<file path="src/rtl/dest_reg_tracker_if.sv">
// rtl/dest_reg_tracker_if.sv - Decode/forwarding bundle for the destination register tracker
// Purpose: groups the Decode-side inputs and the forwarding/stall outputs of dest_reg_tracker.
// Modports:
//   master - Decode control / forwarding unit side: drives Decode info, receives stage IDs and stall
//   slave  - dest_reg_tracker side
// Signals:
//   Rd_D/RegWrite_D/MemToReg_D  Decode destination, write enable, load flag
//   Rs1_D/Rs2_D/Use1_D/Use2_D   Decode source IDs and their read qualifiers
//   Valid_D, Flush_E, Mem_Ready Decode validity, branch flush into E, data memory completion
//   Rd_E/Rd_M/Rd_WB, En_M/En_WB stage destination IDs and forwardable qualifiers
//   Stall_FD, Stall_Cnt         Fetch/Decode stall request and saturating stall-cycle count
interface dest_reg_tracker_if #(
  parameter int N  = 4,
  parameter int CW = 16
);
  logic [N-1:0]  Rd_D;
  logic          RegWrite_D;
  logic          MemToReg_D;
  logic [N-1:0]  Rs1_D;
  logic [N-1:0]  Rs2_D;
  logic          Use1_D;
  logic          Use2_D;
  logic          Valid_D;
  logic          Flush_E;
  logic          Mem_Ready;
  logic [N-1:0]  Rd_E;
  logic [N-1:0]  Rd_M;
  logic [N-1:0]  Rd_WB;
  logic          En_M;
  logic          En_WB;
  logic          Stall_FD;
  logic [CW-1:0] Stall_Cnt;

  modport master (
    output Rd_D, RegWrite_D, MemToReg_D, Rs1_D, Rs2_D, Use1_D, Use2_D,
           Valid_D, Flush_E, Mem_Ready,
    input  Rd_E, Rd_M, Rd_WB, En_M, En_WB, Stall_FD, Stall_Cnt
  );

  modport slave (
    input  Rd_D, RegWrite_D, MemToReg_D, Rs1_D, Rs2_D, Use1_D, Use2_D,
           Valid_D, Flush_E, Mem_Ready,
    output Rd_E, Rd_M, Rd_WB, En_M, En_WB, Stall_FD, Stall_Cnt
  );
endinterface

</file>
<file path="src/rtl/dest_reg_tracker.sv">
// rtl/dest_reg_tracker.sv - E/M/WB destination register tracking with load-use and memory-wait stall
// Purpose: tracks {valid, rd, write, load} for the Execute, Memory and Write-Back stages, feeds the
//   forwarding unit, and raises the Fetch/Decode stall plus Execute bubble on load-use or memory wait.
// Ports:
//   clk   - system clock, rising edge
//   rst_n - asynchronous active-low reset; all stages become bubbles, stall counter cleared
//   bus   - dest_reg_tracker_if.slave: Decode inputs, stage IDs, enables, stall and stall count
module dest_reg_tracker #(
  parameter int N  = 4,
  parameter int CW = 16
) (
  input  logic           clk,
  input  logic           rst_n,
  dest_reg_tracker_if.slave bus
);

  logic          r_v_e, r_we_e, r_ld_e;
  logic [N-1:0]  r_rd_e;
  logic          r_v_m, r_we_m, r_ld_m;
  logic [N-1:0]  r_rd_m;
  logic          r_v_w, r_we_w;
  logic [N-1:0]  r_rd_w;
  logic [CW-1:0] r_stall_cnt;

  logic w_load_use;
  logic w_freeze;
  logic w_stall;
  logic w_bubble_e;

  // A load in E whose destination is actually read by the Decode instruction.
  assign w_load_use = r_v_e & r_ld_e & r_we_e & bus.Valid_D &
                      ((bus.Use1_D & (bus.Rs1_D == r_rd_e)) |
                       (bus.Use2_D & (bus.Rs2_D == r_rd_e)));
  assign w_freeze   = r_v_m & r_ld_m & ~bus.Mem_Ready;
  assign w_stall    = w_load_use | w_freeze;
  assign w_bubble_e = bus.Flush_E | w_load_use | ~bus.Valid_D;

  always_ff @(posedge clk or negedge rst_n) begin
    if (!rst_n) begin
      r_v_e  <= 1'b0;
      r_we_e <= 1'b0;
      r_ld_e <= 1'b0;
      r_rd_e <= '0;
      r_v_m  <= 1'b0;
      r_we_m <= 1'b0;
      r_ld_m <= 1'b0;
      r_rd_m <= '0;
      r_v_w  <= 1'b0;
      r_we_w <= 1'b0;
      r_rd_w <= '0;
    end else if (w_freeze) begin
      // M and E hold; WB drains to a bubble. A flush still clears E.
      r_v_w  <= 1'b0;
      r_we_w <= 1'b0;
      r_rd_w <= '0;
      if (bus.Flush_E) begin
        r_v_e  <= 1'b0;
        r_we_e <= 1'b0;
        r_ld_e <= 1'b0;
        r_rd_e <= '0;
      end
    end else begin
      // Load flag is not needed past M: WB forwards loads and ALU results alike.
      r_v_w  <= r_v_m;
      r_we_w <= r_we_m;
      r_rd_w <= r_rd_m;
      r_v_m  <= r_v_e;
      r_we_m <= r_we_e;
      r_ld_m <= r_ld_e;
      r_rd_m <= r_rd_e;
      if (w_bubble_e) begin
        r_v_e  <= 1'b0;
        r_we_e <= 1'b0;
        r_ld_e <= 1'b0;
        r_rd_e <= '0;
      end else begin
        r_v_e  <= 1'b1;
        r_we_e <= bus.RegWrite_D;
        r_ld_e <= bus.MemToReg_D;
        r_rd_e <= bus.Rd_D;
      end
    end
  end

  always_ff @(posedge clk or negedge rst_n) begin
    if (!rst_n) begin
      r_stall_cnt <= '0;
    end else if (w_stall && (r_stall_cnt != {CW{1'b1}})) begin
      r_stall_cnt <= r_stall_cnt + 1'b1;
    end
  end

  assign bus.Rd_E      = r_rd_e;
  assign bus.Rd_M      = r_rd_m;
  assign bus.Rd_WB     = r_rd_w;
  assign bus.En_M      = r_v_m & r_we_m & ~r_ld_m;
  assign bus.En_WB     = r_v_w & r_we_w;
  assign bus.Stall_FD  = w_stall;
  assign bus.Stall_Cnt = r_stall_cnt;

endmodule

</file>
<file path="src/flat_wrapper.sv">
// flat-port wrapper written by rule: the top's interface ports become plain ports
module dest_reg_tracker_flat 
#(
  parameter int N  = 4,
  parameter int CW = 16
)
  (clk, rst_n, bus_Rd_D, bus_RegWrite_D, bus_MemToReg_D, bus_Rs1_D, bus_Rs2_D, bus_Use1_D, bus_Use2_D, bus_Valid_D, bus_Flush_E, bus_Mem_Ready, bus_Rd_E, bus_Rd_M, bus_Rd_WB, bus_En_M, bus_En_WB, bus_Stall_FD, bus_Stall_Cnt);
  dest_reg_tracker_if #(.N(N), .CW(CW)) bus_i ();
  input  logic clk;
  input  logic rst_n;
  input wire logic [$bits(bus_i.Rd_D)-1:0] bus_Rd_D;
  input wire logic [$bits(bus_i.RegWrite_D)-1:0] bus_RegWrite_D;
  input wire logic [$bits(bus_i.MemToReg_D)-1:0] bus_MemToReg_D;
  input wire logic [$bits(bus_i.Rs1_D)-1:0] bus_Rs1_D;
  input wire logic [$bits(bus_i.Rs2_D)-1:0] bus_Rs2_D;
  input wire logic [$bits(bus_i.Use1_D)-1:0] bus_Use1_D;
  input wire logic [$bits(bus_i.Use2_D)-1:0] bus_Use2_D;
  input wire logic [$bits(bus_i.Valid_D)-1:0] bus_Valid_D;
  input wire logic [$bits(bus_i.Flush_E)-1:0] bus_Flush_E;
  input wire logic [$bits(bus_i.Mem_Ready)-1:0] bus_Mem_Ready;
  output wire logic [$bits(bus_i.Rd_E)-1:0] bus_Rd_E;
  output wire logic [$bits(bus_i.Rd_M)-1:0] bus_Rd_M;
  output wire logic [$bits(bus_i.Rd_WB)-1:0] bus_Rd_WB;
  output wire logic [$bits(bus_i.En_M)-1:0] bus_En_M;
  output wire logic [$bits(bus_i.En_WB)-1:0] bus_En_WB;
  output wire logic [$bits(bus_i.Stall_FD)-1:0] bus_Stall_FD;
  output wire logic [$bits(bus_i.Stall_Cnt)-1:0] bus_Stall_Cnt;
  assign bus_i.Rd_D = bus_Rd_D;
  assign bus_i.RegWrite_D = bus_RegWrite_D;
  assign bus_i.MemToReg_D = bus_MemToReg_D;
  assign bus_i.Rs1_D = bus_Rs1_D;
  assign bus_i.Rs2_D = bus_Rs2_D;
  assign bus_i.Use1_D = bus_Use1_D;
  assign bus_i.Use2_D = bus_Use2_D;
  assign bus_i.Valid_D = bus_Valid_D;
  assign bus_i.Flush_E = bus_Flush_E;
  assign bus_i.Mem_Ready = bus_Mem_Ready;
  assign bus_Rd_E = bus_i.Rd_E;
  assign bus_Rd_M = bus_i.Rd_M;
  assign bus_Rd_WB = bus_i.Rd_WB;
  assign bus_En_M = bus_i.En_M;
  assign bus_En_WB = bus_i.En_WB;
  assign bus_Stall_FD = bus_i.Stall_FD;
  assign bus_Stall_Cnt = bus_i.Stall_Cnt;
  dest_reg_tracker #(.N(N), .CW(CW)) u_core (.clk(clk), .rst_n(rst_n), .bus(bus_i));
endmodule
</file>
<file path="config.mk">
export PLATFORM = ihp-sg13g2
export DESIGN_NAME = dest_reg_tracker_flat
export DESIGN_NICKNAME = d
export VERILOG_FILES = /design/src/rtl/dest_reg_tracker_if.sv /design/src/rtl/dest_reg_tracker.sv /design/src/flat_wrapper.sv
export SDC_FILE = /design/constraint.sdc
export NUM_CORES = 1
export LEC_CHECK = 0
export ABC_AREA = 1
export BUFFER_PORTS_ARGS = -buffer_cell sg13g2_buf_4
export CAP_MARGIN = 20
export CORE_MARGIN = 20
export CORE_UTILIZATION = 50
export CTS_CLUSTER_DIAMETER = 60
export DETAILED_ROUTE_END_ITERATION = 8
export PLACE_DENSITY = 0.84
export SYNTH_ARGS = -nofsm -noshare
export SYNTH_HDL_FRONTEND = slang
export SYNTH_SLANG_ARGS = --single-unit
export TNS_END_PERCENT = 100
</file>
<file path="constraint.sdc">
create_clock -name clk -period 3.5 [get_ports clk]
set_input_delay 0.175 -clock clk [delete_from_list [all_inputs] [get_ports clk]]
set_output_delay 0.175 -clock clk [all_outputs]
set_load 0.01 [all_outputs]
</file>
<file path="ihp-sg13g2_excerpts/config.mk">
# Some lines of ihp-sg13g2/config.mk
# A value set with ?= is a default, which the design's own settings replace.
export DONT_USE_CELLS += \
sg13g2_lgcp_1 \
sg13g2_sighold \
sg13g2_slgcp_1 \
sg13g2_dfrbp_2
export IO_PLACER_V ?= Metal2
export IO_PLACER_H ?= Metal3
export MIN_ROUTING_LAYER    ?= Metal2
export MAX_ROUTING_LAYER    ?= Metal5
</file>
<file path="ihp-sg13g2_excerpts/tech.lef">
# Some lines of ihp-sg13g2/lef/sg13g2_tech.lef
LAYER Metal1
  TYPE ROUTING ;
  DIRECTION HORIZONTAL ;
  PITCH 0.42 ;
  WIDTH 0.16 ;
END Metal1
LAYER Metal2
  TYPE ROUTING ;
  DIRECTION VERTICAL ;
  PITCH 0.48 ;
  WIDTH 0.20 ;
END Metal2
LAYER Metal3
  TYPE ROUTING ;
  DIRECTION HORIZONTAL ;
  PITCH 0.42 ;
  WIDTH 0.20 ;
END Metal3
LAYER Metal4
  TYPE ROUTING ;
  DIRECTION VERTICAL ;
  PITCH 0.48 ;
  WIDTH 0.20 ;
END Metal4
LAYER Metal5
  TYPE ROUTING ;
  DIRECTION HORIZONTAL ;
  PITCH 0.42 ;
  WIDTH 0.20 ;
END Metal5
# Some lines of ihp-sg13g2/lef/sg13g2_stdcell.lef
SITE CoreSite
  CLASS CORE ;
  SIZE 0.48 BY 3.78 ;
END CoreSite
</file>
<file path="ihp-sg13g2_excerpts/setRC.tcl">
# Some lines of ihp-sg13g2/setRC.tcl
# Resistance in kohm and capacitance in pF, per um of wire. Final timing uses extracted values instead.
set_layer_rc -layer Metal2 -resistance 2.53519E-03 -capacitance 1.69121E-04
set_layer_rc -layer Metal3 -resistance 1.54329E-03 -capacitance 1.82832E-04
set_layer_rc -layer Metal4 -resistance 6.31424E-04 -capacitance 1.66454E-04
set_layer_rc -layer Metal5 -resistance 6.84051E-04 -capacitance 8.57431E-05
set_wire_rc -signal -resistance 2.07259E-03 -capacitance 1.73072E-04
set_wire_rc -clock -resistance 2.48603E-03 -capacitance 1.44812E-04
</file>
<file path="ihp-sg13g2_excerpts/cells.lib">
/* An excerpt, not the whole library; the values are those that the flow read. It holds, for a
   selection of cell families, the type with the most instances after synthesis of the first run. It
   also covers part of the worst setup path after layout of the first run. Delay tables are given
   for some arcs of that path. Other cells, attributes and tables are omitted. */
/* ihp-sg13g2/lib/sg13g2_stdcell_typ_1p20V_25C.lib */
library (sg13g2_stdcell_typ_1p20V_25C) {
  delay_model : table_lookup;
  capacitive_load_unit (1,pf);
  leakage_power_unit : "1pW";
  time_unit : "1ns";
  voltage_unit : "1V";
  nom_temperature : 25;
  nom_voltage : 1.2;
  operating_conditions (sg13g2_stdcell_typ_1p20V_25C) {
    process : 1;
    temperature : 25;
    voltage : 1.2;
  }
  lu_table_template (TIMING_DELAY_7x7ds1) {
    variable_1 : input_net_transition;
    variable_2 : total_output_net_capacitance;
  }
  cell (sg13g2_dfrbpq_1) {
    area : 48.9888;
    cell_leakage_power : 510.516;
    pin (Q) {
      direction : "output";
      function : "IQ";
      max_capacitance : 0.3;
    }
    pin (CLK) {
      direction : "input";
      capacitance : 0.00276968;
      rise_capacitance : 0.00296935;
      fall_capacitance : 0.00253673;
    }
    pin (D) {
      direction : "input";
      capacitance : 0.00141962;
      rise_capacitance : 0.00140953;
      fall_capacitance : 0.00142972;
    }
    pin (RESET_B) {
      direction : "input";
      capacitance : 0.00508666;
      rise_capacitance : 0.00509659;
      fall_capacitance : 0.00507838;
    }
    ff (IQ,IQN) {
      clear : "RESET_B'";
      clocked_on : "CLK";
      next_state : "D";
    }
  }
  cell (sg13g2_inv_1) {
    area : 5.4432;
    cell_leakage_power : 63.0032;
    pin (Y) {
      direction : "output";
      function : "!(A)";
      max_capacitance : 0.3;
    }
    pin (A) {
      direction : "input";
      capacitance : 0.00286745;
      rise_capacitance : 0.0029192;
      fall_capacitance : 0.00281571;
    }
  }
  cell (sg13g2_nand2_1) {
    area : 7.2576;
    cell_leakage_power : 81.2456;
    pin (Y) {
      direction : "output";
      function : "!(A*B)";
      max_capacitance : 0.3;
      timing () {
        related_pin : "A";
        timing_sense : negative_unate;
        timing_type : combinational;
        cell_rise (TIMING_DELAY_7x7ds1) {
          index_1 ("0.0186, 0.0966, 0.174, 0.3294, 0.6408, 1.263, 2.5074");
          index_2 ("0.001, 0.0234, 0.039, 0.0648, 0.108, 0.18, 0.3");
          values ( \
            "0.022718, 0.0868603, 0.130096, 0.20142, 0.320847, 0.520133, 0.85146", \
            "0.0437056, 0.129513, 0.174291, 0.246105, 0.365471, 0.565524, 0.89649", \
            "0.0541793, 0.163308, 0.213434, 0.287968, 0.407899, 0.606988, 0.938816", \
            "0.0673349, 0.215685, 0.278617, 0.36541, 0.493274, 0.695091, 1.0268", \
            "0.0822709, 0.29173, 0.37664, 0.49014, 0.644312, 0.865312, 1.20561", \
            "0.0964593, 0.388683, 0.511224, 0.665425, 0.871485, 1.1448, 1.53076", \
            "0.10454, 0.507495, 0.681373, 0.905076, 1.19194, 1.56387, 2.05647" \
          );
        }
      }
    }
    pin (A) {
      direction : "input";
      capacitance : 0.00288593;
      rise_capacitance : 0.00292764;
      fall_capacitance : 0.00284422;
    }
    pin (B) {
      direction : "input";
      capacitance : 0.00297812;
      rise_capacitance : 0.00309603;
      fall_capacitance : 0.0028602;
    }
  }
  cell (sg13g2_nor3_2) {
    area : 16.3296;
    pin (Y) {
      direction : "output";
      function : "!(A+B+C)";
      max_capacitance : 0.6;
      timing () {
        related_pin : "C";
        timing_sense : negative_unate;
        timing_type : combinational;
        cell_rise (TIMING_DELAY_7x7ds1) {
          index_1 ("0.0186, 0.0966, 0.174, 0.3294, 0.6408, 1.263, 2.5074");
          index_2 ("0.001, 0.0468, 0.078, 0.1296, 0.216, 0.36, 0.6");
          values ( \
            "0.0462979, 0.253526, 0.390759, 0.617562, 0.997037, 1.62928, 2.68308", \
            "0.0695274, 0.282839, 0.420789, 0.648393, 1.02916, 1.66096, 2.71514", \
            "0.0837911, 0.313448, 0.451341, 0.678827, 1.05892, 1.69223, 2.74592", \
            "0.103388, 0.372808, 0.514885, 0.74282, 1.1224, 1.75539, 2.80949", \
            "0.131708, 0.469908, 0.631673, 0.872589, 1.25616, 1.88833, 2.94145", \
            "0.171893, 0.606864, 0.806901, 1.08925, 1.50625, 2.1514, 3.20189", \
            "0.229713, 0.794729, 1.05377, 1.40776, 1.91268, 2.63493, 3.73142" \
          );
        }
      }
    }
    pin (A) {
      direction : "input";
      capacitance : 0.00575969;
      rise_capacitance : 0.00569391;
      fall_capacitance : 0.00582547;
    }
    pin (B) {
      direction : "input";
      capacitance : 0.0057518;
      rise_capacitance : 0.00575015;
      fall_capacitance : 0.00575344;
    }
    pin (C) {
      direction : "input";
      capacitance : 0.00557185;
      rise_capacitance : 0.00574315;
      fall_capacitance : 0.00540054;
    }
  }
  cell (sg13g2_o21ai_1) {
    area : 9.072;
    cell_leakage_power : 126.64;
    pin (Y) {
      direction : "output";
      function : "!((A1+A2)*B1)";
      max_capacitance : 0.3;
    }
    pin (A1) {
      direction : "input";
      capacitance : 0.00337155;
      rise_capacitance : 0.00346418;
      fall_capacitance : 0.00327892;
    }
    pin (A2) {
      direction : "input";
      capacitance : 0.0033406;
      rise_capacitance : 0.00352754;
      fall_capacitance : 0.00315366;
    }
    pin (B1) {
      direction : "input";
      capacitance : 0.00320963;
      rise_capacitance : 0.00329962;
      fall_capacitance : 0.00311964;
    }
  }
}
</file>
# Word level (Yosys, flattened, before mapping)
# Cells that the tools add are included.
[totals] ff_bits=36 latchBits=0 mem_bits_rw=0 mem_bits_ro=0 in_bits=21 elab_cells=49 memories=0
[op_classes] add_sub_neg=1 mul=0 div=0 n_lt_le_gt_ge=0 eq_ne=4 shifts=0 n_mux=13 n_bitwise=18 reduce_logical=1
[ops] cell="16-bit by 1-bit adder with 16-bit output (second input constant)" n=1
[ops] cell="4-bit two-way mux" n=4
[ops] cell="16-bit inequality test (second input constant)" n=1
[ops] cell="1-bit bitwise AND" n=11
[ops] cell="1-bit two-way mux" n=9
[ops] cell="4-bit == test" n=2
[ops] cell="1-bit OR" n=4
[ops] cell="1-bit NOT" n=3
[ops] cell="2-bit inequality test (second input constant)" n=1
[ops] cell="1-bit logical AND" n=1

# Longest topological paths before layout
# Gate-level depths: netlist of the first run.
[logic_depth] word_depth=8 mapped_depth=12

# Least setup slack after synthesis of the first run
# No wires, ideal clock.
[synth_path] kind="reg2reg" from="register u_core.r_stall_cnt[0], in the netlist u_core.bus.Stall_Cnt[0]" to="register u_core.r_stall_cnt[4], in the netlist u_core.bus.Stall_Cnt[4]" arrival_time_ps=1476 t_required_ps=3381 path_slack_ps=1906 path_stages_with_launch=13 n_path_buf=2 synth_period_minus_slack_ps=1594 path_cell_list="dfrbpq_1 > nand2_2 > nor3_2 > nand4_1 > nor3_2 > nand4_1 > nor3_2 > nand3_1 > buf_4 > nand2_2 > buf_8 > nand2_1 > nand2_1"
[synth_between] elab_chain_cells=2
[synth_rtl] item="from (decl)" line_no="dest_reg_tracker.sv:23" source="logic [CW-1:0] r_stall_cnt;"
[synth_rtl] item="from (signal assigned)" line_no="dest_reg_tracker.sv:89" source="r_stall_cnt <= r_stall_cnt + 1'b1;"
[synth_rtl] item="branches (longest 2 deep; another with 16-bit by 1-bit adder with 16-bit output)"
# Several ways; the timed one is not identified.
# A chain may end at the register's enable or synchronous reset.

# Worst setup path after layout of the first run
[layout_path] from="register u_core.r_stall_cnt[0], in the netlist u_core.bus.Stall_Cnt[0]" to="register u_core.r_stall_cnt[3], in the netlist u_core.bus.Stall_Cnt[3]"
# The elaborated chain is that of the path after synthesis.

# Use of the excerpt's cells after synthesis of the first run
[synth_cells_by_type] cell_type="nand2_1" n=50 total_area_um2=362.9
[synth_cells_by_type] cell_type="dfrbpq_1" n=36 total_area_um2=1763.6
[synth_cells_by_type] cell_type="inv_1" n=30 total_area_um2=163.3
[synth_cells_by_type] cell_type="o21ai_1" n=16 total_area_um2=145.2
[synth_cells_by_type] cell_type="nor3_2" n=3 total_area_um2=49.0
[synth_cells_by_type] cell_type="types not in the excerpt (15)" n=67 total_area_um2=703.9
[synth_cells_by_type] cell_type="all cells" n=202 total_area_um2=3187.8

# Cell delays on the worst setup path of the routed design of the first run
# Extracted parasitics: loads include the wires, and delays are computed at the effective capacitance, not at the whole load.
[layout_launch] kind="reg2reg" launch_clk_at_ns=0.2167
[layout_path_arcs] cell_type="dfrbpq_1" arc="CLK->Q" edges="rise->rise" input_wire_delay_ns=0.0000 input_transition_ns=0.0390 fanout=5 output_load_pF=0.0238 arc_delay_ns=0.2325 out_arrival_ns=0.4492
[layout_path_arcs] cell_type="nand2_2" arc="B->Y" edges="rise->fall" input_wire_delay_ns=0.0002 input_transition_ns=0.1025 fanout=3 output_load_pF=0.0164 arc_delay_ns=0.0968 out_arrival_ns=0.5461
[layout_path_arcs] cell_type="nor3_2" arc="C->Y" edges="fall->rise" input_wire_delay_ns=0.0000 input_transition_ns=0.0701 fanout=4 output_load_pF=0.0165 arc_delay_ns=0.1331 out_arrival_ns=0.6792
[layout_path_arcs] cell_type="nand4_1" arc="A->Y" edges="rise->fall" input_wire_delay_ns=0.0001 input_transition_ns=0.1384 fanout=3 output_load_pF=0.0178 arc_delay_ns=0.2392 out_arrival_ns=0.9185
[layout_path_arcs] cell_type="nor3_2" arc="C->Y" edges="fall->rise" input_wire_delay_ns=0.0003 input_transition_ns=0.2314 fanout=3 output_load_pF=0.0164 arc_delay_ns=0.1729 out_arrival_ns=1.0917
[layout_path_arcs] cell_type="nand4_1" arc="A->Y" edges="rise->fall" input_wire_delay_ns=0.0002 input_transition_ns=0.1580 fanout=3 output_load_pF=0.0160 arc_delay_ns=0.2307 out_arrival_ns=1.3226
[layout_path_arcs] cell_type="nor3_2" arc="C->Y" edges="fall->rise" input_wire_delay_ns=0.0002 input_transition_ns=0.2157 fanout=3 output_load_pF=0.0117 arc_delay_ns=0.1450 out_arrival_ns=1.4678
[layout_path_arcs] cell_type="nand3_1" arc="A->Y" edges="rise->fall" input_wire_delay_ns=0.0001 input_transition_ns=0.1304 fanout=6 output_load_pF=0.0249 arc_delay_ns=0.2415 out_arrival_ns=1.7094
[layout_path_arcs] cell_type="nand2_2" arc="A->Y" edges="fall->rise" input_wire_delay_ns=0.0002 input_transition_ns=0.2268 fanout=7 output_load_pF=0.0294 arc_delay_ns=0.1313 out_arrival_ns=1.8410
[layout_path_arcs] cell_type="buf_1" arc="A->X" edges="rise->rise" input_wire_delay_ns=0.0001 input_transition_ns=0.1094 fanout=7 output_load_pF=0.0312 arc_delay_ns=0.1742 out_arrival_ns=2.0152
[layout_path_arcs] cell_type="nand2_1" arc="A->Y" edges="rise->fall" input_wire_delay_ns=0.0005 input_transition_ns=0.1331 fanout=1 output_load_pF=0.0047 arc_delay_ns=0.0796 out_arrival_ns=2.0953
[layout_path_arcs] cell_type="nand2_1" arc="A->Y" edges="fall->rise" input_wire_delay_ns=0.0000 input_transition_ns=0.0574 fanout=1 output_load_pF=0.0021 arc_delay_ns=0.0367 out_arrival_ns=2.1320
[layout_capture] arrival_time_ns=2.1321 t_required_ns=3.6025 path_slack_ns=1.4705

==> results.txt, run 1 <==
----------------------------------------------------
[Logic synthesis]
  Largest area contributor in the synthesized netlist ... dfrbpq_1
  Seq/Total Area, Yosys ... 55.3%
  Most frequently used flop master after synthesis ... dfrbpq_1
  Synth unique cells ... 20
  Number of warnings issued by yosys ... 1
  Average footprint of a synthesized cell ... 15.8 sq um
  Nets in the synthesized netlist ... 223
  Count of state elements after synthesis ... 36
  Leading post-synthesis cells by cell area ... dfrbpq_1 55%, nand2_1 11%, inv_1 5.1%, nand3_1 4.6%, o21ai_1 4.6%
  Synthesized instance count ... 202
  Fraction of synthesized cell area taken by the top area cell type ... 55.3%
  Area of the mapped netlist ... 0.00319 sq mm
  Count leader, synth ... nand2_1
  Commonest cells in the synthesized netlist ... 50 x nand2_1, 36 x dfrbpq_1, 30 x inv_1

[Timing]
  Highest Clock Rate ... slightly below 500 MHz
  Number of failing hold endpoints at the final stage ... 0
  Total of endpoints with negative setup slack in the final report ... 0
  Minimum period implied by the final worst setup slack ... 2.03 ns
  Sum Neg Setup Slack ... 0 ns
  Number of pins with negative max-slew slack in the final report ... 0
  Worst slack on hold paths ... approximately 0.12 ns
  Number of max-fanout violations in the final report ... 0
  Post-Route Skew ... about 0.0076 ns
  Worst slew margin ... 83.6%
  RSZ-0062 raised after global routing ... no
  Pin slew with the least headroom to its limit ... 0.410 ns
  Share of the clock period used by the worst path after layout ... 58.0%

[Final layout]
  Net count reported at finish ... between 200 and 300
  Filler Cell Count ... 302
  Layout cell share with drive strength beyond 1 ... 24.4%
  Synth-to-Final Area Change ... 28.2%
  Inserted Diodes ... 0

[Clock tree]
  Number of gates resized after CTS ... 0
  TritonCTS clock tree ... built
  Clock Pin Slew Worst Setup and Hold Paths ... 0.04 ns
  Number of buffers created by CTS ... 9
  Deepest level of the CTS H-tree ... 3
  Clock sinks ... 36
  Clock latency on the worst-skew pair ... about 0.22 ns
  Root buffer selected by CTS ... buf_4
  Buffers from clock root to sink, at most ... 2
  Post-CTS Hold Buffers ... 0
  Number of buffers added for setup after CTS ... 0

[Floorplanning]
  Count of standard-cell rows ... 20
  # IOs ... 52
  Die area ... ~0.014 sq mm
  Die Wd ... 120 microns
  Total core area ... ~0.006 sq mm
  Taps Inserted ... 0
  Height of the die ... between 100 and 150 microns
  Starting density of the core ... 52.9%

[Drt]
  TritonRoute pass-1 iters ... 4
  Post-detailed-route count of antenna-violating nets ... 0
  Residual DRC count ... 0
  Routed wire per std cell ... 21.8 microns
  Number of vias per cell after detailed routing ... just over 5
  Vias ... 1398
  Number of violations reported at the end of detailed-routing iteration 0 ... 54
  Total Wirelength ... 5900 microns

[Power and ir drop]
  LEAKAGE ... 147 nW
  Max IR drop VDD ... 0.00170 V
  Power per unit of standard cell area ... 210 mW/mm^2

[GRT]
  Sum of overflow across all layers after global routing ... 0
  Number of global-route vias before repair ... 1465
  Total Routing Usage GR ... 6.01%
  Global-route wire length before repair ... 9330 microns
  Antenna violations before repair ... 0
  Pin count of the biggest net entering global routing ... 9

[Setup path]
  Type of origin of the critical path ... flop
  Crit path buffers/inverters ... 1
  Number of cells on the worst reg-to-reg path ... 11
  R2R Path End ... u_core.bus.Stall_Cnt[3]
  Critical Path Fanout Max ... 7
  Most used cell, CP ... nor3_2
  Startpoint of the worst-slack reg-to-reg timing path ... u_core.bus.Stall_Cnt[0]
  Family of cells with the greatest summed delay on the critical path ... simple AND/OR/NAND/NOR gates
  Worst Path Arrival ... approximately 2.1 ns
  Reg-to-reg slack, setup ... 1.47 ns
  Worst path required time ... around 3.6 ns
  Classification of the worst setup path ... flop to flop
  CP Capture Type ... flop
  Source of the critical timing path ... u_core.bus.Stall_Cnt[0]
  Cells along the critical path ... nand2_2, nor3_2, nand4_1, nor3_2, nand4_1, nor3_2, nand3_1, nand2_2, buf_1, nand2_1, nand2_1
  Delay of the slowest cell on the worst path ... 0.24 ns
  Slowest stage cell on the critical path ... nand4_1

[Run]
  Max Cap Viol ... 0

[Hold path]
  Min-Delay Path Class ... input pin to flop
  Hold wc startpoint ... bus_Rd_D[2]
  Worst hold path cell count ... 3
  Worst hold endpoint ... u_core.bus.Rd_E[2]

[Status]
  Run status ... finished clean

[Placement]
  Routability-driven placement congestion ratio ... 0.489
  Count of input and output buffers ... 51
  Post-detail-place hpwl ... 4790 microns

----------------------------------------------------
-- cells in the final DEF (no fill, tap or decap) --
cell and n:
nand4_1 4, nor2_1 12, nor3_2 3, nand3b_1 2, nor3_1 4, xnor2_1 10
nand2b_1 2, xor2_1 3, buf_1 11, nand2_1 50, inv_1 34, nand2_2 3
nor4_1 1, nand3_1 16, buf_4 60, dfrbpq_1 36, a22oi_1 3, o21ai_1 16
a21oi_1 1
-- logic make-up (layout without fill, tap and decap cells) --
logic type      Yosys count  count (layout)  synth area share [%]
compound gates           20              20                  5.86
xor+xnor                 13              13                  5.92
buf+inv                  36             105                  7.46
flops                    36              36                  55.3
simple gates             97              97                  25.4
-- flip-flops by register name (all words and copies together) (netlist names), 4 cells and up --
| register | count |
|---|---|
| u_core.bus.Rd_E | 4 |
| u_core.bus.Rd_M | 4 |
| u_core.bus.Rd_WB | 4 |
| u_core.bus.Stall_Cnt | 16 |
-- worst max path at each step --
stage | slack (ns) | cells past startpoint | end
detailed placement | 1.50 | 11 | u_core.bus.Stall_Cnt[3]
global route | 1.25 | 11 | u_core.bus.Stall_Cnt[5]
finish | 1.47 | 11 | u_core.bus.Stall_Cnt[3]
CTS | 1.49 | 11 | u_core.bus.Stall_Cnt[3]
floorplan | 1.91 | 12 | u_core.bus.Stall_Cnt[4]
global placement | 1.67 | 11 | u_core.bus.Stall_Cnt[5]
-- layout make-up --
| class | count | area, sq um | area share, % |
|---|---|---|---|
| clock buffers | 9 | 131 | 3.20 |
| clock inverters | 4 | 21.8 | 0.533 |
| inverters | 30 | 163 | 4.00 |
| multi-input cells | 130 | 1190 | 29.0 |
| flip-flops and latches | 36 | 1760 | 43.2 |
| repair buffers | 62 | 820 | 20.1 |
-- per-layer routing --
layer | share of wire (%) | vias to the layer above | global-route usage [%] | wire, microns
Metal5 | 0 | - | 0 | 0
Metal4 | 0.66 | 0 | 0 | 39
Metal3 | 40 | 12 | 8.29 | 2340
Metal2 | 60 | 579 | 16.9 | 3520
Metal1 | - | 807 | - | -
-- power by group --
| group | total (W) | switching (W) | internal (W) |
|---|---|---|---|
| clock | 0.000193 | 0.0000954 | 0.0000975 |
| combinational | 0.0000729 | 0.0000323 | 0.0000406 |
| sequential | 0.000593 | 0.0000121 | 0.000580 |
| total | 0.000858 | 0.000140 | 0.000719 |
-- stage by stage --
step                utilization (%)  cells  cell area [sq um]  setup WS [ns]  total power [W]
detailed placement             65.3    258               3930           1.50         0.000673
floorplan                         -    202               3190           1.91         0.000627
global route                   67.8    271               4090           1.25         0.000887
finish                         67.8    271               4090           1.47         0.000858
CTS                            67.8    271               4090           1.49         0.000863
global placement               65.3    258               3930           1.67         0.000671
-- worst reg2reg max path, stage delays in order, from the launching register on --
cell and delay, ns:
dfrbpq_1 0.23, nand2_2 0.10, nor3_2 0.13, nand4_1 0.24, nor3_2 0.17, nand4_1 0.23, nor3_2 0.15, nand3_1 0.24
nand2_2 0.13, buf_1 0.17, nand2_1 0.08, nand2_1 0.04
No activity file was read; power rests on OpenSTA's default activity.
==> run 2: changes to the inputs <==
--- a/config.mk
+++ b/config.mk
@@ -5,14 +5,14 @@
 export SDC_FILE = /design/constraint.sdc
 export NUM_CORES = 1
 export LEC_CHECK = 0
-export ABC_AREA = 1
+export ABC_AREA = 0
 export BUFFER_PORTS_ARGS = -buffer_cell sg13g2_buf_4
 export CAP_MARGIN = 20
 export CORE_MARGIN = 20
 export CORE_UTILIZATION = 50
 export CTS_CLUSTER_DIAMETER = 60
 export DETAILED_ROUTE_END_ITERATION = 8
-export PLACE_DENSITY = 0.84
+export PLACE_DENSITY = 0.83
 export SYNTH_ARGS = -nofsm -noshare
 export SYNTH_HDL_FRONTEND = slang
 export SYNTH_SLANG_ARGS = --single-unit
==> constraint.sdc (replaced) <==
create_clock -name clk -period 1.9 [get_ports clk]
set_input_delay 0.095 -clock clk [delete_from_list [all_inputs] [get_ports clk]]
set_output_delay 0.095 -clock clk [all_outputs]
set_load 0.01 [all_outputs]
==> run 2 against run 1 <==
Sequential cell count unchanged; critical endpoint is now bus_Stall_FD; non-clock buffer count shrank 1; cell count shrank 13%; worst hold slack worse by 0.072 ns; die area grew 0.18%; wire length decreased by 4.5%.
==> results.txt, run 2 <==
----------------------------------------------------
[Drt]
  Metal4 routed WL ... 104 microns (+170%)
  Number of violations reported at the end of detailed-routing iteration 0 ... 39 (-28%)
  Routed wire per std cell ... 23.9 microns (+9.7%)
  Residual DRC count ... 0 (unchanged)
  TritonRoute pass-1 iters ... 4 (unchanged)
  Post-detailed-route count of antenna-violating nets ... 0 (unchanged)
  Vias ... 1318 (-5.7%)
  DRT Metal2 WL ... 2750 microns (-22%)
  Uppermost routed layer ... Metal5
  Total Wirelength ... 5630 microns (-4.5%)
  Number of vias per cell after detailed routing ... 5.58 (+8.3%)
  Routed Metal3 length ... 2760 microns (+18%)

[Floorplanning]
  Die area ... 0.0144 sq mm (+0.18%)
  Die Wd ... 120 microns (about the same)
  Height of the die ... 120 microns (about the same)
  # IOs ... 52 (unchanged)
  Starting density of the core ... 53.1% (+0.15 points)
  Count of standard-cell rows ... 20 (unchanged)
  Total core area ... 0.00602 sq mm (unchanged)
  Taps Inserted ... 0 (unchanged)

[Clock tree]
  Clock sinks ... 36 (unchanged)
  Number of buffers added for setup after CTS ... 0 (unchanged)
  Number of gates resized after CTS ... 0 (unchanged)
  Post-CTS Hold Buffers ... 0 (unchanged)
  Clock Pin Slew Worst Setup and Hold Paths ... 0.04 ns (about the same)
  Clock latency on the worst-skew pair ... 0.22 ns (about the same)
  Number of buffers created by CTS ... 9 (unchanged)
  TritonCTS clock tree ... built
  Buffers from clock root to sink, at most ... 2 (unchanged)
  Root buffer selected by CTS ... buf_4
  Deepest level of the CTS H-tree ... 3 (unchanged)

[Logic synthesis]
  Count leader, synth ... dfrbpq_1
  Fraction of synthesized cell area taken by the top area cell type ... 55.2% (-0.16 points)
  Area of the mapped netlist ... 0.00320 sq mm (+0.28%)
  Leading post-synthesis cells by cell area ... dfrbpq_1 55%, mux2_1 5.1%, xor2_1 4.1%, nand2_1 3.6%, o21ai_1 2.8%
  Most frequently used flop master after synthesis ... dfrbpq_1
  Nets in the synthesized netlist ... 188 (-16%)
  Count of state elements after synthesis ... 36 (unchanged)
  Synthesized instance count ... 167 (-17%)
  Seq/Total Area, Yosys ... 55.2% (-0.16 points)
  Number of warnings issued by yosys ... 1 (unchanged)
  Commonest cells in the synthesized netlist ... 36 x dfrbpq_1, 16 x inv_1, 16 x nand2_1
  Synth unique cells ... 33 (+65%)
  Largest area contributor in the synthesized netlist ... dfrbpq_1
  Average footprint of a synthesized cell ... 19.1 sq um (+21%)

[Final layout]
  Non-filler instance count after layout ... 236 (-13%)
  Max FFs per register ... 16 (unchanged)
  Most frequent standard cell in the layout excluding fill and tap cells ... buf_4
  Highest-count cells in the layout ignoring fill and taps ... 60 x buf_4, 36 x dfrbpq_1, 20 x inv_1, 16 x nand2_1
  Synth-to-Final Area Change ... 27.4%
  Net count reported at finish ... 255 (-12%)
  Inserted Diodes ... 0 (unchanged)
  Layout cell share with drive strength beyond 1 ... 30.5% (+6.2 points)

[Timing]
  Worst slew margin ... 85.4% (+1.8 points)
  Number of pins with negative max-slew slack in the final report ... 0 (unchanged)
  Post-Route Skew ... 0.00337 ns (-0.00420 ns)
  Number of failing hold endpoints at the final stage ... 0 (unchanged)
  Total of endpoints with negative setup slack in the final report ... 0 (unchanged)
  Worst slack on hold paths ... 0.0435 ns (-0.0718 ns)
  Highest Clock Rate ... 692 MHz
  Minimum period implied by the final worst setup slack ... 1.45 ns
  Number of max-fanout violations in the final report ... 0 (unchanged)
  Sum Neg Setup Slack ... 0 ns (unchanged)
  Pin slew with the least headroom to its limit ... 0.365 ns (-0.0453 ns)
  RSZ-0062 raised after global routing ... no
  Share of the clock period used by the worst path after layout ... between 70% and 80%

[GRT]
  Total Routing Usage GR ... 5.90% (-0.11 points)
  Antenna violations before repair ... 0 (unchanged)
  Global-route wire length before repair ... 9040 microns (-3.2%)
  Sum of overflow across all layers after global routing ... 0 (unchanged)
  Pin count of the biggest net entering global routing ... 9 (unchanged)
  Number of global-route vias before repair ... 1444 (-1.4%)

[Setup path]
  Crit path buffers/inverters ... 3 (+2)
  Worst path required time ... 1.80 ns (-1.80 ns)
  Reg-to-reg slack, setup ... 0.51 ns (-0.96 ns)
  Number of cells on the worst reg-to-reg path ... 6 (-5)
  Delay of the slowest cell on the worst path ... 0.31 ns (+0.07 ns)
  CP Capture Type ... output pin
  Number of stages on the worst setup path ... 6 (-5)
  Startpoint of the worst-slack reg-to-reg timing path ... u_core.bus.Rd_E[0]
  Worst Path Arrival ... 1.35 ns (-0.78 ns)
  R2R Path End ... u_core.bus.Stall_Cnt[14]
  Classification of the worst setup path ... flop to output pin
  Family of cells with the greatest summed delay on the critical path ... buffers and inverters
  Type of origin of the critical path ... flop
  Slowest stage cell on the critical path ... a221oi_1
  Critical path endpoint ... bus_Stall_FD
  Cells along the critical path ... xor2_1, nor3_2, a221oi_1, buf_1, inv_1, buf_4
  Critical Path Fanout Max ... 5 (-2)
  Source of the critical timing path ... u_core.bus.Rd_E[0]

[Placement]
  Cell total after placement ... 223 (-14%)
  Routability-driven placement congestion ratio ... 0.564 (+15%)
  Count of input and output buffers ... 51 (unchanged)
  Post-detail-place hpwl ... 4600 microns (-4.1%)

[Hold path]
  Min-Delay Path Class ... input pin to flop

[Power and ir drop]
  Max IR drop VDD ... 0.00260 V (+53%)
  LEAKAGE ... 152 nW (+2.9%)
  Power per unit of standard cell area ... 388 mW/mm^2 (+85%)

[Status]
  Run status ... finished clean

[Run]
  Max Cap Viol ... 0 (unchanged)

----------------------------------------------------
run 2: how the worst min path moves through the flow:
| stage | start | endpoint | slack (ns) | cells after the start |
|---|---|---|---|---|
| final | bus_Rd_D[3] | u_core.bus.Rd_E[3] | 0.04 | 3 |
| after detailed placement | bus_Rd_D[3] | u_core.bus.Rd_E[3] | 0.27 | 3 |
| after global placement | bus_Rd_D[1] | u_core.bus.Rd_E[1] | 0.27 | 3 |
| after global routing | bus_Rd_D[3] | u_core.bus.Rd_E[3] | 0.02 | 3 |
| after floorplan | rst_n | u_core.bus.Rd_E[0] | 0.19 | 0 |
| after CTS | bus_Rd_D[3] | u_core.bus.Rd_E[3] | 0.04 | 3 |
run 2: per-stage QoR:
| step | cell area (sq um) | setup slack [ns] | util (%) | total power, W |
|---|---|---|---|---|
| after floorplan | 3200 | 0.774 | - | 0.00115 |
| after global placement | 3920 | 0.597 | 65.1 | 0.00124 |
| after detailed placement | 3920 | 0.539 | 65.1 | 0.00124 |
| after CTS | 4070 | 0.438 | 67.6 | 0.00160 |
| after global routing | 4070 | 0.323 | 67.6 | 0.00164 |
| final | 4070 | 0.455 | 67.6 | 0.00158 |
run 2: cell families after synthesis:
group / synth area share, %
flops: 55.2
mux: 5.73
simple gates: 22.0
compound gates: 5.73
xor+xnor: 5.90
buf+inv: 5.51
run 2: routing by layer:
layer / GRT usage (%) / vias up
Metal5: 0 / -
Metal4: 0 / 3
Metal3: 10.0 / 19
Metal2: 14.1 / 570
Metal1: - / 726
run 2: area by class of cell:
class | count | area [sq um]
clock buffers | 9 | 131
repair buffers | 61 | 813
flip-flops and latches | 36 | 1760
clock inverters | 4 | 21.8
fillers | 288 | 1950
multi-input cells | 110 | 1260
inverters | 16 | 87.1
run 2: report_power, final:
part,switching [W],internal (W),total [W]
logic,0.0000546,0.0000801,0.000135
registers,0.0000270,0.00107,0.00109
clock network,0.000173,0.000180,0.000352
run 2: worst min-delay path: stages:
cell and delay (ns):
buf_4 0.06, inv_1 0.03, o21ai_1 0.05
==> run 3: changes to the inputs <==
--- a/config.mk
+++ b/config.mk
@@ -9,10 +9,10 @@
 export BUFFER_PORTS_ARGS = -buffer_cell sg13g2_buf_4
 export CAP_MARGIN = 20
 export CORE_MARGIN = 20
-export CORE_UTILIZATION = 50
+export CORE_UTILIZATION = 48
 export CTS_CLUSTER_DIAMETER = 60
 export DETAILED_ROUTE_END_ITERATION = 8
-export PLACE_DENSITY = 0.83
+export PLACE_DENSITY = 0.84
 export SYNTH_ARGS = -nofsm -noshare
 export SYNTH_HDL_FRONTEND = slang
 export SYNTH_SLANG_ARGS = --single-unit
==> constraint.sdc (replaced) <==
create_clock -name clk -period 1.2 [get_ports clk]
set_input_delay 0.06 -clock clk [delete_from_list [all_inputs] [get_ports clk]]
set_output_delay 0.06 -clock clk [all_outputs]
set_load 0.01 [all_outputs]
==> run 3 against run 2 <==
The run now ends with setup timing unresolved; clock power increased by 57%; count of clock-buffer cells in the layout unchanged; first-iteration DRC count rose by 140%; critical path depth is 1 higher; critical path type is now flop to flop; highest routed layer unchanged; critical endpoint is now u_core.bus.Stall_Cnt[12]; combinational power rose by 84%.
==> results.txt, run 3 (same netlist as run 2, synthesis figures left out) <==
----------------------------------------------------
[Timing]
  Total of endpoints with negative setup slack in the final report ... 5 (+5)
  Worst slew margin ... 88.0% (+2.5 points)
  Worst slack on hold paths ... 0.00423 ns (-0.0393 ns)
  Number of pins with negative max-slew slack in the final report ... 0 (unchanged)
  Pin slew with the least headroom to its limit ... 0.302 ns (-0.0635 ns)
  Post-Route Skew ... 0.00534 ns (+0.00197 ns)
  Number of failing hold endpoints at the final stage ... 0 (unchanged)
  Highest Clock Rate ... 809 MHz
  Minimum period implied by the final worst setup slack ... 1.24 ns
  RSZ-0062 raised after global routing ... yes
  Worst setup margin ... -0.0362 ns (-0.491 ns)
  Share of the clock period used by the worst path after layout ... 103%
  Number of max-fanout violations in the final report ... 0 (unchanged)

[Power and ir drop]
  Final Total Pwr ... 0.00253 W (+60%)
  LEAKAGE ... 147 nW (-3.3%)
  Reported net switching power ... 0.000410 W (+61%)
  Part of the total power dissipated in combinational logic ... 9.8% (+1.3 points)
  Portion of total power attributed to sequential cells ... 68.5% (-0.7 points)
  Max IR drop VDD ... 0.00670 V (+160%)
  Int Pwr ... 0.00212 W (+60%)
  Power per unit of standard cell area ... 577 mW/mm^2 (+49%)
  Switching fraction of total power ... 16.2% (+0.090 points)
  Clock power frac ... 21.7% (-0.6 points)

[GRT]
  Sum of overflow across all layers after global routing ... 0 (unchanged)
  Number of global-route vias before repair ... 1521 (+5.3%)
  Antenna violations before repair ... 0 (unchanged)
  Global-route wire length before repair ... 10000 microns (+11%)
  Pin count of the biggest net entering global routing ... 9 (unchanged)
  Total Routing Usage GR ... 6.33% (+0.43 points)

[Status]
  Violations in the final reports ... setup timing
  Run status ... finished with violations

[Floorplanning]
  Die area ... 0.0148 sq mm (+2.8%)
  # IOs ... 52 (unchanged)
  Starting density of the core ... 52.1% (-0.94 points)
  Taps Inserted ... 0 (unchanged)
  Total core area ... 0.00613 sq mm (+1.8%)
  Die Wd ... 122 microns (+1.4%)
  Count of standard-cell rows ... 20 (unchanged)
  Height of the die ... 122 microns (+1.4%)

[Final layout]
  Net count reported at finish ... 284 (+11%)
  Area used by sequential logic in the layout ... 0.00177 sq mm (+0.51%)
  Inserted Diodes ... 0 (unchanged)
  Non-filler instance count after layout ... 265 (+12%)
  Synth-to-Final Area Change ... 37.4%
  Filler Cell Count ... 260 (-9.7%)
  Max FFs per register ... 16 (unchanged)
  Most frequent standard cell in the layout excluding fill and tap cells ... buf_4
  Area occupied by multi-input gates ... 0.00127 sq mm (+1.2%)
  Highest-count cells in the layout ignoring fill and taps ... 60 x buf_4, 31 x buf_1, 31 x dfrbpq_1, 19 x inv_1, 16 x nand2_1
  Layout cell share with drive strength beyond 1 ... 32.1% (+1.6 points)

[Setup path]
  Delay of the slowest cell on the worst path ... 0.19 ns (-0.12 ns)
  CP Capture Type ... flop
  Worst path required time ... 1.31 ns (-0.49 ns)
  Cells along the critical path ... and4_1, and3_1, a221oi_1, buf_2, buf_8, nor4_2, mux2_1
  Slowest stage cell on the critical path ... dfrbpq_1
  Classification of the worst setup path ... flop to flop
  Type of origin of the critical path ... flop
  Worst Path Arrival ... 1.34 ns (about the same)
  Critical Path Fanout Max ... 6 (+1)

[Drt]
  Number of vias per cell after detailed routing ... 5.55 (-0.54%)
  Number of violations reported at the end of detailed-routing iteration 0 ... 92 (+140%)
  Total Wirelength ... 6510 microns (+16%)
  Vias ... 1472 (+12%)
  Post-detailed-route count of antenna-violating nets ... 0 (unchanged)
  TritonRoute pass-1 iters ... 5 (+1)
  Routed wire per std cell ... 24.6 microns (+3.0%)
  Residual DRC count ... 0 (unchanged)

[Run]
  Max Cap Viol ... 0 (unchanged)

[Clock tree]
  Clock sinks ... 36 (unchanged)
  Clock latency on the worst-skew pair ... 0.22 ns (about the same)
  Root buffer selected by CTS ... buf_4
  Buffers from clock root to sink, at most ... 2 (unchanged)
  TritonCTS clock tree ... built
  Clock Pin Slew Worst Setup and Hold Paths ... 0.04 ns (about the same)
  Deepest level of the CTS H-tree ... 3 (unchanged)
  Number of buffers created by CTS ... 9 (unchanged)

[Placement]
  Cell total after placement ... 235 (+5.4%)
  Routability-driven placement congestion ratio ... 0.487 (-14%)
  Count of input and output buffers ... 51 (unchanged)
  Post-detail-place hpwl ... 4960 microns (+7.9%)

[Hold path]
  Min-Delay Path Class ... input pin to flop

----------------------------------------------------
-- run 3: cell types whose count changed in the layout (fill, tap and decap cells not counted), sizes merged --
cell | before | now
buf | 70 | 96
dlygate4sd3 | 0 | 3
-- run 3: metal layers --
layer	wire [microns]	global-route usage, %	share of wire (%)	up-vias
Metal5	31	0	0.48	-
Metal4	238	0	3.7	6
Metal3	2260	8.44	35	47
Metal2	3980	18.1	61	627
Metal1	-	-	-	792
-- run 3: stage by stage --
step / setup WS, ns / TNS [ns] / util (%) / area (sq um)
3_5_place_dp: -0.0360 / -0.0729 / 65.7 / 4030
3_3_place_gp: 0.0247 / 0 / 65.7 / 4030
5_1_grt: -0.110 / -0.801 / 71.6 / 4390
6_report: -0.0362 / -0.120 / 71.6 / 4390
4_1_cts: -0.0199 / -0.0258 / 70.4 / 4320
2_1_floorplan: 0.0737 / 0 / - / 3200
-- run 3: power groups by stage --
| stage | clock [W] | sequential, W | combinational, W |
|---|---|---|---|
| 6_report | 0.000551 | 0.00174 | 0.000248 |
| 5_1_grt | 0.000616 | 0.00174 | 0.000270 |
| 4_1_cts | 0.000564 | 0.00173 | 0.000246 |
| 3_5_place_dp | 0 | 0.00175 | 0.000233 |
| 3_3_place_gp | 0 | 0.00175 | 0.000228 |
| 2_1_floorplan | 0 | 0.00175 | 0.0000706 |
-- run 3: final cells by class --
type	instances	area share, %
sequential	36	40.4
multi-input combinational	110	29.0
timing repair buffer	90	25.1
clock buffer	9	2.97
inverter	16	2.11
clock inverter	4	0.496
-- run 3: repair_timing --
item / 4_1_cts / 5_1_grt
setup endpoints to repair: 8 / 19
pin swaps: 6 / 17
resized for setup: 7 / 5
hold buffers: 2 / 1
cloned: 0 / 0
setup buffers: 9 / 8
hold endpoints to repair: 2 / 1
-- run 3: path summary, 6_finish.rpt --
| check | from | endpoint | slack (ns) | depth (start not counted) |
|---|---|---|---|---|
| setup / recovery | u_core.r_v_e | u_core.bus.Stall_Cnt[12] | -0.04 | 7 |
| setup reg to reg | u_core.r_v_e | u_core.bus.Stall_Cnt[12] | -0.04 | 7 |
| min in group asynchronous | rst_n | u_core.bus.Rd_M[0] | 0.05 | 1 |
| max in group asynchronous | rst_n | u_core.bus.Stall_Cnt[5] | 0.86 | 2 |
| hold reg to reg | u_core.bus.Rd_M[0] | u_core.bus.Rd_WB[0] | 0.29 | 1 |
| hold / removal | bus_Rd_D[1] | u_core.bus.Rd_E[1] | 0.004 | 3 |
-- run 3: critical path, delay by kind of cell (launching register included) --
family	cells	cell delay [ns]
buffers and inverters	2	0.20
AO/OA/AOI/OAI	1	0.09
AND/OR/NAND/NOR	3	0.46
flip-flops	1	0.19
multiplexers	1	0.18
